Note: the PDK is modified. The flow below ran on ASAP7 with modified .lib files, in which the cells' delays, pin capacitances and power were randomly rescaled. The results are therefore not those of the original ASAP7. The other PDK files (.lef, .gds, wire RC) are unchanged.

<file path="config.mk">
export PLATFORM = asap7
export DESIGN_NAME = cpu_program_loader
export DESIGN_NICKNAME = d
export VERILOG_FILES = /design/src/rtl/cpu_loader_pkg.sv /design/src/rtl/loader_image_bank.sv /design/src/rtl/cpu_program_loader.sv
export SDC_FILE = /design/constraint.sdc
export NUM_CORES = 1
export LEC_CHECK = 0
export ABC_AREA = 1
export BUFFER_PORTS_ARGS = -buffer_cell BUFx2_ASAP7_75t_R
export CORE_UTILIZATION = 30
export CORNER = TC
export DETAILED_ROUTE_END_ITERATION = 6
export PLACE_DENSITY = 0.56
export SLEW_MARGIN = 25
export SYNTH_ARGS = -nofsm -noshare
export SYNTH_HDL_FRONTEND = slang
export SYNTH_SLANG_ARGS = --single-unit
export TC_NLDM_LIB_FILES = /design/modified/asap7sc7p5t_AO_RVT_TT_nldm_211120.lib /design/modified/asap7sc7p5t_INVBUF_RVT_TT_nldm_220122.lib /design/modified/asap7sc7p5t_OA_RVT_TT_nldm_211120.lib /design/modified/asap7sc7p5t_SIMPLE_RVT_TT_nldm_211120.lib /design/modified/asap7sc7p5t_SEQ_RVT_TT_nldm_220123.lib
</file>
<file path="constraint.sdc">
# times in ps, capacitances in fF
create_clock -name clk -period 6000 [get_ports clk]
set_input_delay 600 -clock clk [delete_from_list [all_inputs] [get_ports clk]]
set_output_delay 600 -clock clk [all_outputs]
set_load 5 [all_outputs]
</file>
<file path="src/rtl/cpu_loader_pkg.sv">
// Shared definitions for the CPU program loader: FSM state codes, frame
// TARGET codes and word/byte widths.
package cpu_loader_pkg;

    localparam int unsigned WORD_W = 16;
    localparam int unsigned BYTE_W = 8;

    typedef logic [2:0] state_t;

    localparam state_t ST_SYNC    = 3'd0;
    localparam state_t ST_TARGET  = 3'd1;
    localparam state_t ST_ADDR    = 3'd2;
    localparam state_t ST_COUNT   = 3'd3;
    localparam state_t ST_DATA_HI = 3'd4;
    localparam state_t ST_DATA_LO = 3'd5;
    localparam state_t ST_CSUM    = 3'd6;
    localparam state_t ST_RUN     = 3'd7;

    localparam logic [BYTE_W-1:0] TGT_IROM = 8'h00;
    localparam logic [BYTE_W-1:0] TGT_DROM = 8'h01;
    localparam logic [BYTE_W-1:0] TGT_END  = 8'hFF;

endpackage

</file>
<file path="src/rtl/loader_image_bank.sv">
// Register array holding one memory image for the CPU.
// Ports:
//   clk, rst  - clock, asynchronous active-high clear (all words -> 0)
//   we        - write strobe; writes wdata to word 'ptr' if ptr < DEPTH
//   ptr       - 8-bit word pointer
//   wdata     - 16-bit word to write
//   flat      - all words, word k at bits [16k+15:16k]
module loader_image_bank
    import cpu_loader_pkg::*;
#(
    parameter int unsigned DEPTH = 20
) (
    input  logic                      clk,
    input  logic                      rst,
    input  logic                      we,
    input  logic [BYTE_W-1:0]         ptr,
    input  logic [WORD_W-1:0]         wdata,
    output logic [WORD_W*DEPTH-1:0]   flat
);

    logic [WORD_W-1:0] mem [DEPTH];

    // Decoded write: out-of-range pointers match no entry and are ignored.
    always_ff @(posedge clk or posedge rst) begin
        if (rst) begin
            for (int unsigned i = 0; i < DEPTH; i++) begin
                mem[i] <= '0;
            end
        end else if (we) begin
            for (int unsigned i = 0; i < DEPTH; i++) begin
                if (ptr == BYTE_W'(i)) begin
                    mem[i] <= wdata;
                end
            end
        end
    end

    for (genvar g = 0; g < int'(DEPTH); g++) begin : g_flat
        assign flat[g*WORD_W +: WORD_W] = mem[g];
    end

endmodule

</file>
<file path="src/rtl/cpu_program_loader.sv">
// Byte-stream program loader: parses framed writes into the CPU's
// instruction and data images and holds the CPU in reset until a clean
// END command is accepted.
// Ports:
//   clk, rst   - clock, asynchronous active-high reset
//   in_data    - stream byte; transfer when in_valid && in_ready
//   in_valid   - in_data valid this cycle
//   in_ready   - loader accepts a byte (low in RUN and during reset)
//   irom_flat  - instruction image, word k at [16k+15:16k]
//   drom_flat  - data image, word k at [16k+15:16k]
//   cpu_rst    - CPU reset, high until a clean END is accepted
//   load_err   - sticky error flag, cleared only by rst
//   load_done  - high once RUN is reached
module cpu_program_loader
    import cpu_loader_pkg::*;
#(
    parameter int unsigned      IMEM_DEPTH = 20,
    parameter int unsigned      DMEM_DEPTH = 20,
    parameter logic [7:0]       SYNC_BYTE  = 8'hA5
) (
    input  logic                           clk,
    input  logic                           rst,
    input  logic [BYTE_W-1:0]              in_data,
    input  logic                           in_valid,
    output logic                           in_ready,
    output logic [WORD_W*IMEM_DEPTH-1:0]   irom_flat,
    output logic [WORD_W*DMEM_DEPTH-1:0]   drom_flat,
    output logic                           cpu_rst,
    output logic                           load_err,
    output logic                           load_done
);

    state_t              state;
    state_t              state_nxt;
    logic [BYTE_W-1:0]   ptr;
    logic [BYTE_W-1:0]   cnt;
    logic [BYTE_W-1:0]   csum;
    logic [BYTE_W-1:0]   hi;
    logic                tgt_drom;
    logic                accept;
    logic                in_range;
    logic                wr_irom;
    logic                wr_drom;
    logic [WORD_W-1:0]   wdata;

    assign accept   = in_valid && in_ready;
    assign in_range = tgt_drom ? (ptr < BYTE_W'(DMEM_DEPTH))
                               : (ptr < BYTE_W'(IMEM_DEPTH));

    // State register
    always_ff @(posedge clk or posedge rst) begin
        if (rst) begin
            state <= ST_SYNC;
        end else begin
            state <= state_nxt;
        end
    end

    // Next-state logic; every transition requires an accepted byte
    always_comb begin
        state_nxt = state;
        if (accept) begin
            unique case (state)
                ST_SYNC: begin
                    if (in_data == SYNC_BYTE) state_nxt = ST_TARGET;
                end
                ST_TARGET: begin
                    if (in_data == TGT_IROM || in_data == TGT_DROM) begin
                        state_nxt = ST_ADDR;
                    end else if (in_data == TGT_END && !load_err) begin
                        state_nxt = ST_RUN;
                    end else begin
                        state_nxt = ST_SYNC;
                    end
                end
                ST_ADDR:    state_nxt = ST_COUNT;
                ST_COUNT:   state_nxt = (in_data == '0) ? ST_CSUM : ST_DATA_HI;
                ST_DATA_HI: state_nxt = ST_DATA_LO;
                ST_DATA_LO: state_nxt = (cnt == 8'd1) ? ST_CSUM : ST_DATA_HI;
                ST_CSUM:    state_nxt = ST_SYNC;
                ST_RUN:     state_nxt = ST_RUN;
                default:    state_nxt = ST_SYNC;
            endcase
        end
    end

    // Output decode: handshake and image write strobes
    always_comb begin
        in_ready = 1'b0;
        wr_irom  = 1'b0;
        wr_drom  = 1'b0;
        wdata    = {hi, in_data};
        if (!rst && state != ST_RUN) begin
            in_ready = 1'b1;
        end
        if (accept && state == ST_DATA_LO && in_range) begin
            wr_irom = !tgt_drom;
            wr_drom = tgt_drom;
        end
    end

    // Frame datapath: pointer, count, running XOR, flags
    always_ff @(posedge clk or posedge rst) begin
        if (rst) begin
            ptr       <= '0;
            cnt       <= '0;
            csum      <= '0;
            hi        <= '0;
            tgt_drom  <= 1'b0;
            load_err  <= 1'b0;
            cpu_rst   <= 1'b1;
            load_done <= 1'b0;
        end else if (accept) begin
            case (state)
                ST_TARGET: begin
                    if (in_data == TGT_IROM || in_data == TGT_DROM) begin
                        tgt_drom <= (in_data == TGT_DROM);
                    end else if (in_data == TGT_END) begin
                        // An END after any error only resynchronises.
                        if (!load_err) begin
                            cpu_rst   <= 1'b0;
                            load_done <= 1'b1;
                        end
                    end else begin
                        load_err <= 1'b1;
                    end
                end
                ST_ADDR:  ptr <= in_data;
                ST_COUNT: cnt <= in_data;
                ST_DATA_HI: begin
                    hi   <= in_data;
                    csum <= csum ^ in_data;
                end
                ST_DATA_LO: begin
                    csum <= csum ^ in_data;
                    if (!in_range) load_err <= 1'b1;
                    ptr <= ptr + 8'd1;
                    cnt <= cnt - 8'd1;
                end
                ST_CSUM: begin
                    if (in_data != csum) load_err <= 1'b1;
                    csum <= '0;
                end
                default: ;
            endcase
        end
    end

    loader_image_bank #(.DEPTH(IMEM_DEPTH)) u_irom (
        .clk   (clk),
        .rst   (rst),
        .we    (wr_irom),
        .ptr   (ptr),
        .wdata (wdata),
        .flat  (irom_flat)
    );

    loader_image_bank #(.DEPTH(DMEM_DEPTH)) u_drom (
        .clk   (clk),
        .rst   (rst),
        .we    (wr_drom),
        .ptr   (ptr),
        .wdata (wdata),
        .flat  (drom_flat)
    );

endmodule

</file>
<file path="asap7_excerpts/config.mk">
# Some lines of asap7/config.mk
# A value set with ?= is a default, which the design's own settings replace.
export DONT_USE_CELLS          = *x1p*_ASAP7* *xp*_ASAP7*
export DONT_USE_CELLS          += SDF* ICG*
export IO_PLACER_H             ?= M4
export IO_PLACER_V             ?= M5
export MIN_ROUTING_LAYER       ?= M2
export MIN_CLK_ROUTING_LAYER   ?= M4
export MAX_ROUTING_LAYER       ?= M7
</file>
<file path="asap7_excerpts/tech.lef">
# Some lines of asap7/lef/asap7_tech_1x_201209.lef
LAYER M2
  TYPE ROUTING ;
  DIRECTION HORIZONTAL ;
  WIDTH 0.018 ;
  PITCH 0.045 0.036 ;
END M2
LAYER M3
  TYPE ROUTING ;
  DIRECTION VERTICAL ;
  PITCH 0.036 ;
  WIDTH 0.018 ;
END M3
LAYER M4
  TYPE ROUTING ;
  DIRECTION HORIZONTAL ;
  PITCH 0.048 ;
  WIDTH 0.024 ;
END M4
LAYER M5
  TYPE ROUTING ;
  DIRECTION VERTICAL ;
  PITCH 0.048 ;
  WIDTH 0.024 ;
END M5
LAYER M6
  TYPE ROUTING ;
  DIRECTION HORIZONTAL ;
  PITCH 0.064 ;
  WIDTH 0.032 ;
END M6
LAYER M7
  TYPE ROUTING ;
  DIRECTION VERTICAL ;
  PITCH 0.064 ;
  WIDTH 0.032 ;
  TYPE ROUTING ;
  DIRECTION VERTICAL ;
END M7
# Some lines of asap7/lef/asap7sc7p5t_28_R_1x_220121a.lef
SITE asap7sc7p5t
  CLASS CORE ;
  SIZE 0.054 BY 0.270 ;
END asap7sc7p5t
</file>
<file path="asap7_excerpts/setRC.tcl">
# Some lines of asap7/setRC.tcl
# kohm/um and fF/um, for estimates until the routed wires are extracted.
set_layer_rc -layer M2 -resistance 4.62311E-02 -capacitance 1.84542E-01
set_layer_rc -layer M3 -resistance 3.63251E-02 -capacitance 1.53955E-01
set_layer_rc -layer M4 -resistance 2.03083E-02 -capacitance 1.89434E-01
set_layer_rc -layer M5 -resistance 1.93005E-02 -capacitance 1.71593E-01
set_layer_rc -layer M6 -resistance 1.18619E-02 -capacitance 1.76146E-01
set_layer_rc -layer M7 -resistance 1.25311E-02 -capacitance 1.47030E-01
set_wire_rc -signal -resistance 3.23151E-02 -capacitance 1.73323E-01
set_wire_rc -clock -resistance 5.13971E-02 -capacitance 1.44549E-01
</file>
<file path="asap7_excerpts/modified/cells.lib">
/* modified .lib (not the original values) */
/* An excerpt, not the whole library; the values are the modified ones that the flow read. It holds,
   for a selection of cell families, the type with the most instances after synthesis of run 1. Some
   cells of the worst setup path after synthesis of run 1 are included. Delay tables are given for
   some arcs of that path, cut to the rows and columns near its slews and loads. Where several
   tables fit an arc's edges, the slowest sets its delay; tables that set no delay on this path are
   left out. The other tables are samples, cut to their first index points. All files have the units
   and conditions of the first. Other cells, attributes and tables are omitted. */
/* /design/modified/asap7sc7p5t_AO_RVT_TT_nldm_211120.lib (modified) */
library (asap7sc7p5t_AO_RVT_TT_nldm_211120) {
  delay_model : table_lookup;
  capacitive_load_unit (1,ff);
  leakage_power_unit : "1pW";
  time_unit : "1ps";
  voltage_unit : "1V";
  nom_voltage : 0.7;
  lu_table_template (delay_template_7x7_x1) {
    variable_1 : input_net_transition;
    variable_2 : total_output_net_capacitance;
  }
  cell (AOI21x1_ASAP7_75t_R) {
    area : 0.11664;
    leakage_power () {
      value : 300.893;
    }
    pin (Y) {
      direction : output;
      function : "(!A1 * !B) + (!A2 * !B)";
      timing () {
        related_pin : "A1";
        timing_sense : negative_unate;
        timing_type : combinational;
        cell_rise (delay_template_7x7_x1) {
          index_1 ("5, 10");
          index_2 ("0.36, 0.72, 1.44");
          values ( \
            "10.7734, 12.7882, 16.6595", \
            "12.4179, 14.4135, 18.308" \
          );
        }
      }
    }
    pin (A1) {
      direction : input;
      capacitance : 1.09027;
    }
    pin (A2) {
      direction : input;
      capacitance : 0.944023;
    }
    pin (B) {
      direction : input;
      capacitance : 1.11168;
    }
  }
}
/* /design/modified/asap7sc7p5t_INVBUF_RVT_TT_nldm_220122.lib (modified) */
library (asap7sc7p5t_INVBUF_RVT_TT_nldm_211120) {
  lu_table_template (delay_template_7x7_x1) {
    variable_1 : input_net_transition;
    variable_2 : total_output_net_capacitance;
  }
  cell (BUFx2_ASAP7_75t_R) {
    area : 0.0729;
    leakage_power () {
      value : 298.773;
    }
    pin (Y) {
      direction : output;
      function : "A";
    }
    pin (A) {
      direction : input;
      capacitance : 0.395366;
    }
  }
  cell (BUFx6f_ASAP7_75t_R) {
    area : 0.1458;
    pin (Y) {
      direction : output;
      function : "A";
      timing () {
        related_pin : "A";
        timing_sense : positive_unate;
        timing_type : combinational;
        cell_rise (delay_template_7x7_x1) {
          index_1 ("80, 160, 320");
          index_2 ("2.88, 5.76, 11.52, 23.04");
          values ( \
            "62.0694, 67.1851, 75.7784, 91.5177", \
            "79.638, 85.3045, 94.3354, 110.127", \
            "101.866, 108.483, 118.475, 134.757" \
          );
        }
      }
    }
    pin (A) {
      direction : input;
      capacitance : 0.890124;
    }
  }
  cell (INVx1_ASAP7_75t_R) {
    area : 0.04374;
    leakage_power () {
      value : 115.107;
    }
    pin (Y) {
      direction : output;
      function : "!A";
      timing () {
        related_pin : "A";
        timing_sense : negative_unate;
        timing_type : combinational;
        cell_fall (delay_template_7x7_x1) {
          index_1 ("5, 10");
          index_2 ("11.52, 23.04, 46.08");
          values ( \
            "73.2338, 139.515, 272.395", \
            "76.1146, 142.509, 275.218" \
          );
        }
      }
    }
    pin (A) {
      direction : input;
      capacitance : 0.669522;
    }
  }
}
/* /design/modified/asap7sc7p5t_OA_RVT_TT_nldm_211120.lib (modified) */
library (asap7sc7p5t_OA_RVT_TT_nldm_211120) {
  lu_table_template (delay_template_7x7_x1) {
    variable_1 : input_net_transition;
    variable_2 : total_output_net_capacitance;
  }
  power_lut_template (power_template_7x7_x1) {
    variable_1 : input_transition_time;
    variable_2 : total_output_net_capacitance;
  }
  cell (OAI21x1_ASAP7_75t_R) {
    area : 0.11664;
    leakage_power () {
      value : 152.693;
    }
    pin (Y) {
      direction : output;
      function : "(!A1 * !A2) + (!B)";
      timing () {
        related_pin : "B";
        timing_sense : negative_unate;
        timing_type : combinational;
        when : "(!A1 * A2)";
        cell_rise (delay_template_7x7_x1) {
          index_1 ("20, 40");
          index_2 ("0.72, 1.44, 2.88");
          values ( \
            "12.4749, 15.2229, 19.7015", \
            "16.5945, 20.5095, 26.678" \
          );
        }
      }
      internal_power () {
        related_pin : "B";
        when : "(!A1 * A2)";
        rise_power (power_template_7x7_x1) {
          index_1 ("5, 10, 20");
          index_2 ("0.72, 1.44, 2.88");
          values ( \
            "0.469222, 0.474262, 0.48236", \
            "0.455555, 0.464682, 0.467999", \
            "0.449615, 0.452283, 0.462805" \
          );
        }
      }
    }
    pin (A1) {
      direction : input;
      capacitance : 0.823176;
    }
    pin (A2) {
      direction : input;
      capacitance : 0.704848;
    }
    pin (B) {
      direction : input;
      capacitance : 0.925511;
    }
  }
}
/* /design/modified/asap7sc7p5t_SIMPLE_RVT_TT_nldm_211120.lib (modified) */
library (asap7sc7p5t_SIMPLE_RVT_TT_nldm_211120) {
  lu_table_template (delay_template_7x7_x1) {
    variable_1 : input_net_transition;
    variable_2 : total_output_net_capacitance;
  }
  power_lut_template (power_template_7x7_x1) {
    variable_1 : input_transition_time;
    variable_2 : total_output_net_capacitance;
  }
  cell (AND3x1_ASAP7_75t_R) {
    area : 0.08748;
    leakage_power () {
      value : 162.224;
    }
    pin (Y) {
      direction : output;
      function : "(A * B * C)";
      timing () {
        related_pin : "A";
        timing_sense : positive_unate;
        timing_type : combinational;
        cell_rise (delay_template_7x7_x1) {
          index_1 ("5, 10");
          index_2 ("0.72, 1.44, 2.88");
          values ( \
            "32.8548, 38.5284, 48.2313", \
            "34.7985, 40.5431, 50.1345" \
          );
        }
      }
    }
    pin (A) {
      direction : input;
      capacitance : 0.53078;
    }
    pin (B) {
      direction : input;
      capacitance : 0.497714;
    }
    pin (C) {
      direction : input;
      capacitance : 0.497061;
    }
  }
  cell (NAND2x1_ASAP7_75t_R) {
    area : 0.08748;
    leakage_power () {
      value : 177.909;
    }
    pin (Y) {
      direction : output;
      function : "(!A) + (!B)";
      timing () {
        related_pin : "B";
        timing_sense : negative_unate;
        timing_type : combinational;
        cell_rise (delay_template_7x7_x1) {
          index_1 ("80, 160, 320");
          index_2 ("2.88, 5.76");
          values ( \
            "50.4506, 69.2943", \
            "69.4678, 95.6281", \
            "96.7506, 132.22" \
          );
        }
      }
      internal_power () {
        related_pin : "B";
        rise_power (power_template_7x7_x1) {
          index_1 ("5, 10");
          index_2 ("0.72, 1.44");
          values ( \
            "0.176444, 0.183463", \
            "0.169503, 0.175002" \
          );
        }
      }
    }
    pin (A) {
      direction : input;
      capacitance : 0.693128;
    }
    pin (B) {
      direction : input;
      capacitance : 0.693232;
    }
  }
  cell (NAND3x2_ASAP7_75t_R) {
    area : 0.2916;
    pin (Y) {
      direction : output;
      function : "(!A) + (!B) + (!C)";
      timing () {
        related_pin : "C";
        timing_sense : negative_unate;
        timing_type : combinational;
        cell_rise (delay_template_7x7_x1) {
          index_1 ("160, 320");
          index_2 ("11.52, 23.04, 46.08");
          values ( \
            "108.533, 144.501, 202.151", \
            "150.527, 199.884, 274.953" \
          );
        }
      }
    }
    pin (A) {
      direction : input;
      capacitance : 1.85069;
    }
    pin (B) {
      direction : input;
      capacitance : 1.80906;
    }
    pin (C) {
      direction : input;
      capacitance : 1.66927;
    }
  }
  cell (NOR2x1_ASAP7_75t_R) {
    area : 0.08748;
    leakage_power () {
      value : 91.9103;
    }
    pin (Y) {
      direction : output;
      function : "(!A * !B)";
      timing () {
        related_pin : "B";
        timing_sense : negative_unate;
        timing_type : combinational;
        cell_fall (delay_template_7x7_x1) {
          index_1 ("80, 160, 320");
          index_2 ("2.88, 5.76, 11.52, 23.04");
          values ( \
            "45.6357, 63.3134, 90.6317, 139.157", \
            "61.4792, 85.9177, 122.328, 176.753", \
            "82.7909, 116.302, 165.24, 240.065" \
          );
        }
      }
    }
    pin (A) {
      direction : input;
      capacitance : 1.07146;
    }
    pin (B) {
      direction : input;
      capacitance : 1.08838;
    }
  }
  cell (OR3x1_ASAP7_75t_R) {
    area : 0.08748;
    leakage_power () {
      value : 225.233;
    }
    pin (Y) {
      direction : output;
      function : "(A) + (B) + (C)";
      timing () {
        related_pin : "A";
        timing_sense : positive_unate;
        timing_type : combinational;
        cell_rise (delay_template_7x7_x1) {
          index_1 ("5, 10");
          index_2 ("0.72, 1.44");
          values ( \
            "19.1588, 23.5656", \
            "21.5718, 25.9703" \
          );
        }
      }
    }
    pin (A) {
      direction : input;
      capacitance : 0.520528;
    }
    pin (B) {
      direction : input;
      capacitance : 0.486695;
    }
    pin (C) {
      direction : input;
      capacitance : 0.486946;
    }
  }
  cell (TIEHIx1_ASAP7_75t_R) {
    area : 0.04374;
    leakage_power () {
      value : 1.43801;
    }
    pin (H) {
      direction : output;
      function : "1";
    }
  }
  cell (XOR2x2_ASAP7_75t_R) {
    area : 0.16038;
    leakage_power () {
      value : 478.59;
    }
    pin (Y) {
      direction : output;
      function : "(A * !B) + (!A * B)";
      timing () {
        related_pin : "A";
        timing_sense : positive_unate;
        timing_type : combinational;
        when : "!B";
        cell_rise (delay_template_7x7_x1) {
          index_1 ("5, 10");
          index_2 ("1.44, 2.88");
          values ( \
            "28.2207, 33.0068", \
            "29.6986, 34.4814" \
          );
        }
      }
    }
    pin (A) {
      direction : input;
      capacitance : 0.976087;
    }
    pin (B) {
      direction : input;
      capacitance : 1.03035;
    }
  }
}
/* /design/modified/asap7sc7p5t_SEQ_RVT_TT_nldm_220123.lib (modified) */
library (asap7sc7p5t_SEQ_RVT_TT_nldm_220123) {
  lu_table_template (delay_template_7x7) {
    variable_1 : input_net_transition;
    variable_2 : total_output_net_capacitance;
  }
  power_lut_template (passive_power_template_7x1) {
    variable_1 : input_transition_time;
  }
  cell (DFFASRHQNx1_ASAP7_75t_R) {
    area : 0.37908;
    leakage_power () {
      value : 614.622;
    }
    pin (QN) {
      direction : output;
      function : "IQN";
      timing () {
        related_pin : "CLK";
        timing_sense : non_unate;
        timing_type : rising_edge;
        cell_rise (delay_template_7x7) {
          index_1 ("5, 10, 20");
          index_2 ("0.72, 1.44");
          values ( \
            "61.0303, 67.2024", \
            "63.0827, 69.2528", \
            "67.0757, 73.2663" \
          );
        }
      }
    }
    pin (CLK) {
      direction : input;
      capacitance : 0.333287;
      internal_power () {
        when : "(!D * !RESETN * !SETN * !QN)";
        rise_power (passive_power_template_7x1) {
          index_1 ("5, 10, 20");
          values ( \
            "0.242983, 0.240338, 0.235897" \
          );
        }
      }
    }
    pin (D) {
      direction : input;
      capacitance : 0.404409;
    }
    pin (RESETN) {
      direction : input;
      capacitance : 0.532649;
    }
    pin (SETN) {
      direction : input;
      capacitance : 0.777204;
    }
    ff (IQN,IQNN) {
      clear : "!SETN";
      clocked_on : "CLK";
      next_state : "!D";
      preset : "!RESETN";
    }
  }
}
</file>
Results with the modified .lib:
Use of the excerpt's cells after synthesis of run 1
{"cell": "NAND2x1", "n": 705, "area_um2": 61.673}
{"cell": "INVx1", "n": 696, "area_um2": 30.443}
{"cell": "DFFASRHQNx1", "n": 679, "area_um2": 257.395}
{"cell": "OAI21x1", "n": 666, "area_um2": 77.682}
{"cell": "BUFx2", "n": 153, "area_um2": 11.154}
{"cell": "NOR2x1", "n": 64, "area_um2": 5.599}
{"cell": "BUFx6f", "n": 17, "area_um2": 2.479}
{"cell": "AOI21x1", "n": 15, "area_um2": 1.750}
{"cell": "XOR2x2", "n": 13, "area_um2": 2.085}
{"cell": "AND3x1", "n": 5, "area_um2": 0.437}
{"cell": "OR3x1", "n": 5, "area_um2": 0.437}
{"cell": "NAND3x2", "n": 1, "area_um2": 0.292}
{"cell": "TIEHIx1", "n": 1, "area_um2": 0.044}
{"cell": "types not in the excerpt (17)", "n": 895, "area_um2": 129.018}
{"cell": "total", "n": 3915, "area_um2": 580.488}

Cell delays on the worst setup path before layout of run 1
Ideal clock, no wire load.
{"block": "synth_launch", "path_type": "input to register", "input_arrival_ps": 600.0}
{"cell": "INVx1", "pins": "A to Y", "edge_in_out": "rise to fall", "input_slew_ps": 0.0, "fanout": 681, "load_cap_fF": 362.97, "cell_delay_ps": 2099.5, "out_arrival_ps": 2699.5}
{"cell": "NAND3x2", "pins": "C to Y", "edge_in_out": "fall to rise", "input_slew_ps": 4293.7, "fanout": 10, "load_cap_fF": 13.23, "cell_delay_ps": 1250.3, "out_arrival_ps": 3949.8}
{"cell": "NOR2x1", "pins": "B to Y", "edge_in_out": "rise to fall", "input_slew_ps": 1278.4, "fanout": 9, "load_cap_fF": 7.24, "cell_delay_ps": 330.2, "out_arrival_ps": 4280.0}
{"cell": "NAND2x1", "pins": "B to Y", "edge_in_out": "fall to rise", "input_slew_ps": 386.7, "fanout": 7, "load_cap_fF": 5.04, "cell_delay_ps": 137.7, "out_arrival_ps": 4417.7}
{"cell": "BUFx6f", "pins": "A to Y", "edge_in_out": "rise to rise", "input_slew_ps": 157.3, "fanout": 10, "load_cap_fF": 7.02, "cell_delay_ps": 86.7, "out_arrival_ps": 4504.4}
{"cell": "NAND2x1", "pins": "B to Y", "edge_in_out": "rise to fall", "input_slew_ps": 37.3, "fanout": 1, "load_cap_fF": 0.93, "cell_delay_ps": 16.9, "out_arrival_ps": 4521.3}
{"cell": "OAI21x1", "pins": "B to Y", "edge_in_out": "fall to rise", "input_slew_ps": 22.6, "fanout": 1, "load_cap_fF": 0.40, "cell_delay_ps": 11.7, "out_arrival_ps": 4533.0}
{"block": "synth_path_end", "t_arrival_ps": 4533.0, "t_required_ps": 5968.0, "slack_ps": 1435.0}

Results with the modified .lib:
==> implementation parameters, run 1 <==
Parameter                              Value

Power
  VDD IR-drop max    roughly 0.00029 V
  Leakage component of the power    approximately 1.0 uW
  Total power after layout    ~300 uW
  PD cells    between 400 and 500 nW/um2

Setup path
  Cell at the slowest stage of the critical path    BUFx6f_ASAP7_75t_R
  Chain of cells forming the critical path    BUFx2 > INVx4 > BUFx6f > NAND2x1 > INVx1 > BUFx2
  FF-to-FF setup slack    a little under 5000 ps
  Worst path required time    around 5400 ps
  Endpoint kind of the worst setup timing path    output port
  R2R cell count    12
  Category of the critical setup timing path    in2out
  Critical register-to-register path startpoint    state[0]$_DFFE_PP0P_
  Reg-to-reg endpoint    u_drom.flat[88]$_DFFE_PP0P_
  Crit path top cell by count    BUFx2_ASAP7_75t_R
  Total stage count of the critical path    6
  Max FO, Critical Path    70
  Largest stage delay on the critical path    109 ps
  Sum of buffers and inverters on the critical path    5
  Critical path's top delay family    buffers and inverters
  Data arrival time of the worst path    956 ps
  Setup crit start kind    input pin

Place
  Number of buffer cells added on primary ports    654
  Standard cell area after detailed placement    ~660 um2
  Final weighted congestion in routability-driven placement    0.564
  Placed wire-length estimate after detailed placement    approximately 12 mm

Clock tree
  Later-pin clock latency in the skew report    about 180 ps
  Maximum level of the CTS H-tree    2
  Post-cts repair resize count    0
  Number of CTS-inserted buffers    47
  Setup Fix Bufs, Post-CTS    0
  CTS tree    done
  Worst-case clock buffer depth    3
  CTS Root Cell    BUFx16f_ASAP7_75t_R
  Hold-fix buffers at CTS    0
  TritonCTS Sinks    679
  Clock-pin slew reported for the worst setup and hold paths after clock tree synthesis    25 ps

Die
  DIE AREA    2110 um2
  Overall die height    about 46 um
  Number of cell rows    between 150 and 200
  CORE AREA    about 1900 um2
  Effective utilization at floorplan    between 30% and 40%
  Number of top-level pins    roughly 660
  Die outline width    46.0 um

Routing
  Routed wire length per instance    between 3 and 4 um
  Violation count after the first detailed-routing iteration    approximately 750
  Via/cell ratio    7.41
  Overall via count from detail_route    between 40,000 and 50,000
  Number of design rule violations left after detail routing    0
  Residual antenna-violating net count after detailed routing    0
  Length of the first detailed-routing pass in iterations    4
  Post-Route WL    approximately 18 mm

Yosys
  Number of instances in the synthesized netlist    about 3,900
  Number of warnings printed during yosys synthesis    1
  Count of unique library cells instantiated by Yosys    30
  Post-synthesis cell area    580 um2
  Synthesized area per cell    roughly 0.15 um2
  Share of the yosys chip area belonging to registers    between 40% and 50%
  Flip-flop and latch count after synthesis    between 600 and 700

GRT
  Pin count of the biggest net entering global routing    a little under 80
  GR Overflow Total    0
  Global-route usage over all layers    approximately 10%
  Via count of the first global-routing pass    approximately 35,000
  Wire length of the first global-routing pass    between 20 and 25 mm

STA
  Worst slew margin    a little under a quarter
  Setup TNS    0 ps
  # setup viols final    0
  Clock skew    between 10 and 15 ps
  Setup repair after global routing missed its margin    no
  Final hold vios    0
  Final worst-path cycle share    25.9%
  Fin. max-slew vios    0
  Max frequency    between 600 and 700 MHz
  Actual transition at the worst max-transition pin    about 240 ps
  Fin crit period    about 1600 ps

Worst hold path
  Number of stages on the worst hold path    1
  Startpoint of the lowest-slack hold path    load_err$_DFFE_PP0P_
  Tightest Hold Check Type    reg2reg
  Hold endpoint    load_err$_DFFE_PP0P_

Cells and area
  Commonest non-fill, non-tap cell in the layout    NAND2x1_ASAP7_75t_R
  Antenna diode instance count    0
  Highest-count cells in the layout ignoring fill and taps    NAND2x1_ASAP7_75t_R, INVx1_ASAP7_75t_R, DFFASRHQNx1_ASAP7_75t_R, TIEHIx1_ASAP7_75t_R, OAI21x1_ASAP7_75t_R
  Ratio of cells with drive above 1 in the final layout    18.0%
  Final nets    a little over 5,000
  Synth-to-layout area growth    18.4%
  Final non-filler cell area    approximately 690 um2

Outcome
  Result of the run    complete, no violations

Flow run
  Max-Cap Viols    0
==> worst max path at each step <==
stage                                    to  startpoint  slack, ps
final                              in_ready         rst       4444
after global routing               in_ready         rst       4416
after CTS                          in_ready         rst       4445
after detailed placement           in_ready         rst       4447
after global placement             in_ready         rst       4448
after floorplan           hi[0]$_DFFE_PP0P_         rst       1435
==> power by group <==
group | internal [uW] | switching (uW) | total, uW
combinational | 19.6 | 43.8 | 64.2
clock | 124 | 43.3 | 168
sequential | 71.9 | 4.29 | 76.4
total | 216 | 91.4 | 308
==> metal layers <==
metal / vias up / wire length, um / GRT usage, %
M1: 13700 / - / -
M3: 2540 / 8730 / 20.0
M5: 8 / 506 / 1.77
M6: 0 / 0 / 0
M4: 461 / 1940 / 3.38
M7: - / 0 / 0
M2: 24100 / 6640 / 22.9
==> cell usage after synthesis <==
cell,count,area (um2)
AO21x1_ASAP7_75t_R,9,0.787
XNOR2x2_ASAP7_75t_R,2,0.321
INVx2_ASAP7_75t_R,12,0.700
NAND3x1_ASAP7_75t_R,653,105
DFFASRHQNx1_ASAP7_75t_R,679,257
NOR2x2_ASAP7_75t_R,2,0.292
OA21x2_ASAP7_75t_R,10,1.02
NOR2x1_ASAP7_75t_R,64,5.60
BUFx4f_ASAP7_75t_R,22,2.57
OAI22x1_ASAP7_75t_R,8,1.17
XOR2x2_ASAP7_75t_R,13,2.08
NAND2x1_ASAP7_75t_R,705,61.7
BUFx12f_ASAP7_75t_R,3,0.787
INVx3_ASAP7_75t_R,2,0.146
BUFx5_ASAP7_75t_R,1,0.117
TIEHIx1_ASAP7_75t_R,1,0.0437
NOR3x1_ASAP7_75t_R,6,0.962
OAI21x1_ASAP7_75t_R,666,77.7
BUFx6f_ASAP7_75t_R,17,2.48
NOR3x2_ASAP7_75t_R,1,0.292
AND2x2_ASAP7_75t_R,2,0.175
OR3x1_ASAP7_75t_R,5,0.437
BUFx3_ASAP7_75t_R,123,10.8
NAND3x2_ASAP7_75t_R,1,0.292
INVx1_ASAP7_75t_R,696,30.4
BUFx2_ASAP7_75t_R,153,11.2
NAND2x2_ASAP7_75t_R,5,0.729
AND3x1_ASAP7_75t_R,5,0.437
BUFx4_ASAP7_75t_R,34,3.47
AOI21x1_ASAP7_75t_R,15,1.75
==> state kept, by name, summed over array words and instances (netlist names) <==
| register | flops |
|---|---|
| tgt_drom | 1 |
| load_err | 1 |
| u_drom.flat | 320 |
| cnt | 8 |
| cpu_rst | 1 |
| u_irom.flat | 320 |
| load_done | 1 |
| hi | 8 |
| state | 3 |
| csum | 8 |
| ptr | 8 |
==> stage by stage <==
step / setup slack, ps / hold WS, ps / std cells / utilization (%)
floorplan: 1435 / 63.0 / 4593 / -
global placement: 4448 / 65.0 / 5386 / 33.9
detailed placement: 4447 / 65.9 / 5411 / 34.3
CTS: 4445 / 65.4 / 5498 / 35.6
global route: 4416 / 68.9 / 5511 / 35.8
finish: 4444 / 65.6 / 5511 / 35.8
==> kinds of logic after synthesis <==
kind of cell              count (synthesis)  share of synthesized area [%]
AOI/OAI and AO/OA                       708                           14.2
and+or+nand+nor                        1449                           30.3
xor gates and xnor gates                 15                          0.414
other                                     1                        0.00754
DFF                                     679                           44.3
buffers and inverters                  1063                           10.8
==> cell type report <==
cell class | count | area [um2]
flip-flops and latches | 679 | 257
well taps | 406 | 11.8
fillers | 9127 | 1240
multi-input cells | 2172 | 260
inverters | 710 | 32.0
tie cells | 679 | 29.7
repair buffers | 778 | 71.9
clock inverters | 22 | 1.30
clock buffers | 65 | 23.1
(Power assumes the default switching activity.)
==> inputs of run 2 (changes only) <==
--- a/config.mk
+++ b/config.mk
@@ -10,7 +10,7 @@
 export CORE_UTILIZATION = 30
 export CORNER = TC
 export DETAILED_ROUTE_END_ITERATION = 6
-export PLACE_DENSITY = 0.56
+export PLACE_DENSITY = 0.58
 export SLEW_MARGIN = 25
 export SYNTH_ARGS = -nofsm -noshare
 export SYNTH_HDL_FRONTEND = slang
==> constraint.sdc (replaced) <==
# times in ps, capacitances in fF
create_clock -name clk -period 1370 [get_ports clk]
set_input_delay 137 -clock clk [delete_from_list [all_inputs] [get_ports clk]]
set_output_delay 137 -clock clk [all_outputs]
set_load 5 [all_outputs]
Results with the modified .lib:
==> implementation parameters, run 2 (synthesis gave the netlist of run 1 again) <==
Parameter                              Value

Power
  VDD IR-drop max    0.00112 V (+280%)
  Leakage component of the power    1.04 uW (+1.1%)
  PD cells    1980 nW/um2 (+340%)

Worst hold path
  Tightest Hold Check Type    in2async

Cells and area
  Synth-to-layout area growth    19.0%
  Area taken by flip-flops and latches    257 um2 (unchanged)
  Highest-count cells in the layout ignoring fill and taps    NAND2x1_ASAP7_75t_R, INVx1_ASAP7_75t_R, DFFASRHQNx1_ASAP7_75t_R, TIEHIx1_ASAP7_75t_R, OAI21x1_ASAP7_75t_R
  Commonest non-fill, non-tap cell in the layout    NAND2x1_ASAP7_75t_R
  Ratio of cells with drive above 1 in the final layout    18.3% (+0.33 points)
  Antenna diode instance count    0 (unchanged)
  FILL cells    9,095 (-0.35%)
  Area of combinational cells with multiple inputs    260 um2 (unchanged)
  Final nets    5,092 (+0.28%)

Clock tree
  Post-cts repair resize count    0 (unchanged)
  Number of CTS-inserted buffers    49 (+4.3%)
  Later-pin clock latency in the skew report    193 ps (+11 ps)
  CTS tree    done
  CTS Root Cell    BUFx16f_ASAP7_75t_R
  Maximum level of the CTS H-tree    2 (unchanged)
  Worst-case clock buffer depth    3 (unchanged)
  Clock-pin slew reported for the worst setup and hold paths after clock tree synthesis    27 ps (+2 ps)
  TritonCTS Sinks    679 (unchanged)

GRT
  Wire length of the first global-routing pass    24.8 mm (-0.45%)
  GR Overflow Total    0 (unchanged)
  Pin count of the biggest net entering global routing    86 (+10%)
  Global-route usage over all layers    9.80% (-0.029 points)
  Via count of the first global-routing pass    34,800 (+0.52%)

STA
  Actual transition at the worst max-transition pin    241 ps (-2.44 ps)
  Setup repair after global routing missed its margin    no
  Final worst-path cycle share    71.5%
  Fin crit period    roughly 980 ps
  Setup TNS    0 ps (unchanged)
  PnR worst setup slack    391 ps (-4053 ps)
  Fin. max-slew vios    0 (unchanged)
  Final hold vios    0 (unchanged)
  Clock skew    26.2 ps (+13.6 ps)
  Max frequency    slightly above 1000 MHz
  Worst slew margin    24.6% (+0.76 points)
  # setup viols final    0 (unchanged)

Outcome
  Result of the run    complete, no violations

Die
  Die outline width    46.0 um (unchanged)
  Number of cell rows    162 (unchanged)
  DIE AREA    2110 um2 (unchanged)
  CORE AREA    1920 um2 (unchanged)
  Number of top-level pins    655 (unchanged)
  Overall die height    46.0 um (unchanged)
  Effective utilization at floorplan    30.2% (unchanged)

Routing
  Length of the first detailed-routing pass in iterations    6 (+2)
  Post-Route WL    17.8 mm (-0.17%)
  Via/cell ratio    7.38 (-0.32%)
  Violation count after the first detailed-routing iteration    735 (-1.6%)
  Number of design rule violations left after detail routing    0 (unchanged)
  Overall via count from detail_route    40,800 (-0.086%)
  Routed wire length per instance    3.22 um (-0.41%)
  Residual antenna-violating net count after detailed routing    0 (unchanged)

Place
  Placed wire-length estimate after detailed placement    11.8 mm (-0.39%)
  Number of buffer cells added on primary ports    654 (unchanged)
  Final weighted congestion in routability-driven placement    0.555 (-1.6%)
  Worst Setup Slack post-DPL    448 ps (-3999 ps)

Setup path
  Critical path's top delay family    buffers and inverters
  Cell at the slowest stage of the critical path    BUFx6f_ASAP7_75t_R
  Worst path required time    1233 ps (-4167 ps)
  Setup crit start kind    input pin
  Chain of cells forming the critical path    BUFx2 > BUFx2 > CKINVDCx14 > BUFx6f > BUFx6f > BUFx6f > NAND2x1 > INVx1 > BUFx2
  Data arrival time of the worst path    842 ps (-114 ps)
  Max FO, Critical Path    63 (-10%)
  Largest stage delay on the critical path    143 ps (+34 ps)
  Endpoint kind of the worst setup timing path    output port
  Sum of buffers and inverters on the critical path    8 (+3)
  Category of the critical setup timing path    in2out

Flow run
  Max-Cap Viols    0 (unchanged)
run 2: per-stage QoR:
| step | total power (uW) | instances | instance area [um2] | utilization (%) | hold WS, ps |
|---|---|---|---|---|---|
| after floorplan | 554 | 4593 | 610 | - | 63.0 |
| after global placement | 606 | 5397 | 654 | 34.0 | 65.0 |
| after detailed placement | 611 | 5413 | 658 | 34.2 | 66.2 |
| after CTS | 1370 | 5502 | 684 | 35.6 | 15.3 |
| after global routing | 1410 | 5524 | 691 | 35.9 | 25.0 |
| final | 1370 | 5524 | 691 | 35.9 | 37.3 |
run 2: layer usage:
layer / global-route usage [%] / vias to the layer above / wire length [um]
M7: 0 / - / 0
M6: 0 / 0 / 0
M5: 1.38 / 6 / 438
M4: 3.41 / 447 / 1980
M3: 20.2 / 2608 / 8740
M2: 22.9 / 24000 / 6640
M1: - / 13800 / -
run 2: cell type report:
cell class | instances | share of cell area (%)
timing repair buffer | 790 | 10.6
clock inverter | 23 | 0.304
tap | 406 | 1.71
tie | 679 | 4.30
multi-input combinational | 2172 | 37.7
inverter | 710 | 4.67
clock buffer | 65 | 3.43
sequential | 679 | 37.3
run 2: timing repair:
action / in CTS / in global routing
hold buffers: 1 / 0
setup buffers: 0 / 0
endpoints found under the hold margin: 2 / 0
run 2: worst register-to-register path: cells and delay by family (launching register included):
family / cells / stage delay, ps
simple gates: 6 / 316
flops: 1 / 104
compound gates: 1 / 76
buf+inv: 3 / 307
run 2: where the power goes:
group          internal [uW]  switching (uW)  total, uW  leakage [uW]
registers                315            18.8        334         0.205
clock network            564             195        760        0.0876
logic                   83.9             192        276         0.744
run 2: worst paths after layout:
kind | depth (start not counted) | slack, ps | startpoint | endpoint
max | 9 | 391 | rst | in_ready
min | 3 | 37 | rst | u_irom.flat[73]$_DFFE_PP0P_
max reg2reg | 10 | 535 | state[0]$_DFFE_PP0P_ | u_drom.flat[68]$_DFFE_PP0P_
min reg2reg | 1 | 66 | load_err$_DFFE_PP0P_ | load_err$_DFFE_PP0P_
max in group asynchronous | 8 | 630 | rst | u_drom.flat[278]$_DFFE_PP0P_
min in group clk | 3 | 42 | in_data[7] | u_irom.flat[247]$_DFFE_PP0P_
==> inputs of run 3 (changes only) <==
==> constraint.sdc (replaced) <==
# times in ps, capacitances in fF
create_clock -name clk -period 810 [get_ports clk]
set_input_delay 81 -clock clk [delete_from_list [all_inputs] [get_ports clk]]
set_output_delay 81 -clock clk [all_outputs]
set_load 5 [all_outputs]
Results with the modified .lib:
==> implementation parameters, run 3 (synthesis gave the netlist of run 1 again) <==
Parameter                              Value

Outcome
  Result of the run    complete, no violations

STA
  Fin. max-slew vios    0 (unchanged)
  Setup repair after global routing missed its margin    no
  Clock skew    15.9 ps (-10.3 ps)
  Max frequency    between 1000 and 1500 MHz
  PnR worst setup slack    93.2 ps (-298 ps)
  Actual transition at the worst max-transition pin    229 ps (-11.9 ps)
  # setup viols final    0 (unchanged)
  Final hold vios    0 (unchanged)
  Worst slew margin    28.3% (+3.7 points)
  Final worst-path cycle share    about 88%
  Fin crit period    roughly 720 ps
  Setup TNS    0 ps (unchanged)

Cells and area
  Area taken by flip-flops and latches    257 um2 (unchanged)
  Fraction of the core area covered by cells at the end of the flow    35.8% (-0.11 points)
  Final nets    5,105 (+0.26%)
  Antenna diode instance count    0 (unchanged)
  Ratio of cells with drive above 1 in the final layout    18.4% (+0.076 points)
  Highest-count cells in the layout ignoring fill and taps    NAND2x1_ASAP7_75t_R, INVx1_ASAP7_75t_R, DFFASRHQNx1_ASAP7_75t_R, TIEHIx1_ASAP7_75t_R, OAI21x1_ASAP7_75t_R
  FILL cells    9,016 (-0.87%)
  Synth-to-layout area growth    18.6%
  Number of cells in the finished layout apart from fillers    5,530 (+0.11%)
  Area of combinational cells with multiple inputs    260 um2 (unchanged)
  Commonest non-fill, non-tap cell in the layout    NAND2x1_ASAP7_75t_R
  Final non-filler cell area    689 um2 (-0.30%)

Place
  Total instance count after detailed placement    5,420 (+0.13%)
  Final weighted congestion in routability-driven placement    0.568 (+2.3%)
  Standard cell area after detailed placement    658 um2 (unchanged)
  Placed wire-length estimate after detailed placement    12.1 mm (+2.6%)
  Worst Setup Slack post-DPL    110 ps (-338 ps)
  Number of buffer cells added on primary ports    654 (unchanged)

Worst hold path
  Tightest Hold Check Type    in2reg
  Hold endpoint    u_drom.flat[256]$_DFFE_PP0P_
  Startpoint of the lowest-slack hold path    in_data[0]
  Number of stages on the worst hold path    3

Setup path
  Endpoint kind of the worst setup timing path    flip-flop
  Critical path's top delay family    simple AND/OR/NAND/NOR gates
  Reg-to-reg endpoint    u_irom.flat[233]$_DFFE_PP0P_
  Chain of cells forming the critical path    INVx3 > NAND2x2 > NOR2x2 > NAND2x2 > NOR2x2 > NAND2x2 > BUFx6f > BUFx16f > BUFx16f > OAI21x1 > NAND2x1
  Category of the critical setup timing path    reg2reg
  Largest stage delay on the critical path    102 ps (-42 ps)
  Critical register-to-register path startpoint    state[0]$_DFFE_PP0P_
  Setup crit start kind    flip-flop
  Total stage count of the critical path    11 (+2)
  Worst path required time    972 ps (-261 ps)
  Cell at the slowest stage of the critical path    DFFASRHQNx1_ASAP7_75t_R
  Max FO, Critical Path    23 (-63%)
  Crit path top cell by count    NAND2x2_ASAP7_75t_R
  R2R cell count    11 (+1)
  Data arrival time of the worst path    879 ps (+36 ps)
  Sum of buffers and inverters on the critical path    4 (-4)
  FF-to-FF setup slack    93 ps (-442 ps)

Routing
  Violation count after the first detailed-routing iteration    805 (+9.5%)
  Residual antenna-violating net count after detailed routing    0 (unchanged)
  Length of the first detailed-routing pass in iterations    5 (-1)
  Via/cell ratio    7.44 (+0.78%)
  Post-Route WL    18.0 mm (+1.2%)
  Routed wire length per instance    3.26 um (+1.1%)
  Overall via count from detail_route    41,100 (+0.89%)
  Number of design rule violations left after detail routing    0 (unchanged)

Clock tree
  Number of CTS-inserted buffers    48 (-2.0%)
  CTS Root Cell    BUFx16f_ASAP7_75t_R
  TritonCTS Sinks    679 (unchanged)
  Worst-case clock buffer depth    3 (unchanged)
  CTS tree    done
  Later-pin clock latency in the skew report    186 ps (-7 ps)
  Clock-pin slew reported for the worst setup and hold paths after clock tree synthesis    27 ps (about the same)
  Post-cts repair resize count    0 (unchanged)
  Maximum level of the CTS H-tree    2 (unchanged)

Power
  Net switching power    686 uW (+69%)
  PD cells    3220 nW/um2 (+62%)
  Leakage component of the power    1.02 uW (-1.4%)
  Flop pwr share    25.4% (+1.0 points)
  VDD IR-drop max    0.00187 V (+67%)
  Share of total power consumed by net switching    30.9% (+1.3 points)
  Cell Int Power    1530 uW (+59%)
  Share of power burned in the clock network    54.0% (-1.5 points)
  Power share of the combinational group    20.6% (+0.4 points)

Die
  Overall die height    46.0 um (unchanged)
  DIE AREA    2110 um2 (unchanged)
  Effective utilization at floorplan    30.2% (unchanged)
  Die outline width    46.0 um (unchanged)
  Number of cell rows    162 (unchanged)
  CORE AREA    1920 um2 (unchanged)
  Number of top-level pins    655 (unchanged)

GRT
  Pin count of the biggest net entering global routing    83 (-3.5%)
  Global-route usage over all layers    9.91% (+0.11 points)
  GR Overflow Total    0 (unchanged)
  Via count of the first global-routing pass    35,100 (+0.67%)
  Wire length of the first global-routing pass    25.0 mm (+0.95%)

Flow run
  Max-Cap Viols    0 (unchanged)
## run 3: cell types whose count changed in the layout (fill, tap and decap cells not counted), sizes merged
cell	change
BUF	+6
CKINVDC	-1
INV	+1
## run 3: worst max-delay path by stage
stage,slack (ps),from,endpoint
after floorplan,9,rst,hi[0]$_DFFE_PP0P_
after global placement,170,rst,u_drom.flat[154]$_DFFE_PP0P_
after detailed placement,110,state[0]$_DFFE_PP0P_,u_irom.flat[233]$_DFFE_PP0P_
after CTS,107,state[0]$_DFFE_PP0P_,u_irom.flat[233]$_DFFE_PP0P_
after global routing,74,state[0]$_DFFE_PP0P_,u_irom.flat[233]$_DFFE_PP0P_
final,93,state[0]$_DFFE_PP0P_,u_irom.flat[233]$_DFFE_PP0P_
## run 3: stage by stage
step | total power (uW) | hold WS [ps]
2_1_floorplan | 936 | 63.0
3_5_place_dp | 1030 | 67.2
4_1_cts | 2220 | 0.501
5_1_grt | 2290 | 8.29
6_report | 2220 | 20.6
3_3_place_gp | 1030 | 65.9
## run 3: metal layers
layer | part of all wire (%) | vias up | wire [um] | track usage [%]
M1 | - | 13800 | - | -
M2 | 37 | 24300 | 6730 | 23.4
M3 | 50 | 2608 | 8920 | 20.4
M4 | 11 | 463 | 1900 | 3.17
M5 | 2.5 | 2 | 445 | 1.47
M6 | 0 | 0 | 0 | 0
M7 | 0 | - | 0 | 0
## run 3: power by group through the flow
stage	sequential [uW]	clock, uW	combinational, uW
2_1_floorplan	565	0	370
3_3_place_gp	582	0	445
3_5_place_dp	582	0	450
4_1_cts	564	1210	451
5_1_grt	566	1240	479
6_report	564	1200	458
## run 3: area by class of cell
| class | instances | share of cell area [%] |
|---|---|---|
| clock buffers | 57 | 3.12 |
| clock inverters | 23 | 0.267 |
| inverters | 710 | 4.71 |
| multi-input cells | 2172 | 37.8 |
| flip-flops and latches | 679 | 37.4 |
| well taps | 406 | 1.72 |
| tie cells | 679 | 4.31 |
| repair buffers | 804 | 10.7 |
## run 3: worst reg2reg max path, stage by stage, from the launching register on
cell and delay, ps:
DFFASRHQNx1_ASAP7_75t_R 102, INVx3_ASAP7_75t_R 38, NAND2x2_ASAP7_75t_R 34, NOR2x2_ASAP7_75t_R 67
NAND2x2_ASAP7_75t_R 78, NOR2x2_ASAP7_75t_R 36, NAND2x2_ASAP7_75t_R 36, BUFx6f_ASAP7_75t_R 71
BUFx16f_ASAP7_75t_R 103, BUFx16f_ASAP7_75t_R 71, OAI21x1_ASAP7_75t_R 30, NAND2x1_ASAP7_75t_R 28
## run 3: what timing repair did
item	in CTS	in global routing
endpoints found under the hold margin	44	0
hold buffers	10	0
endpoints found under the setup margin	0	0
setup buffers	0	0
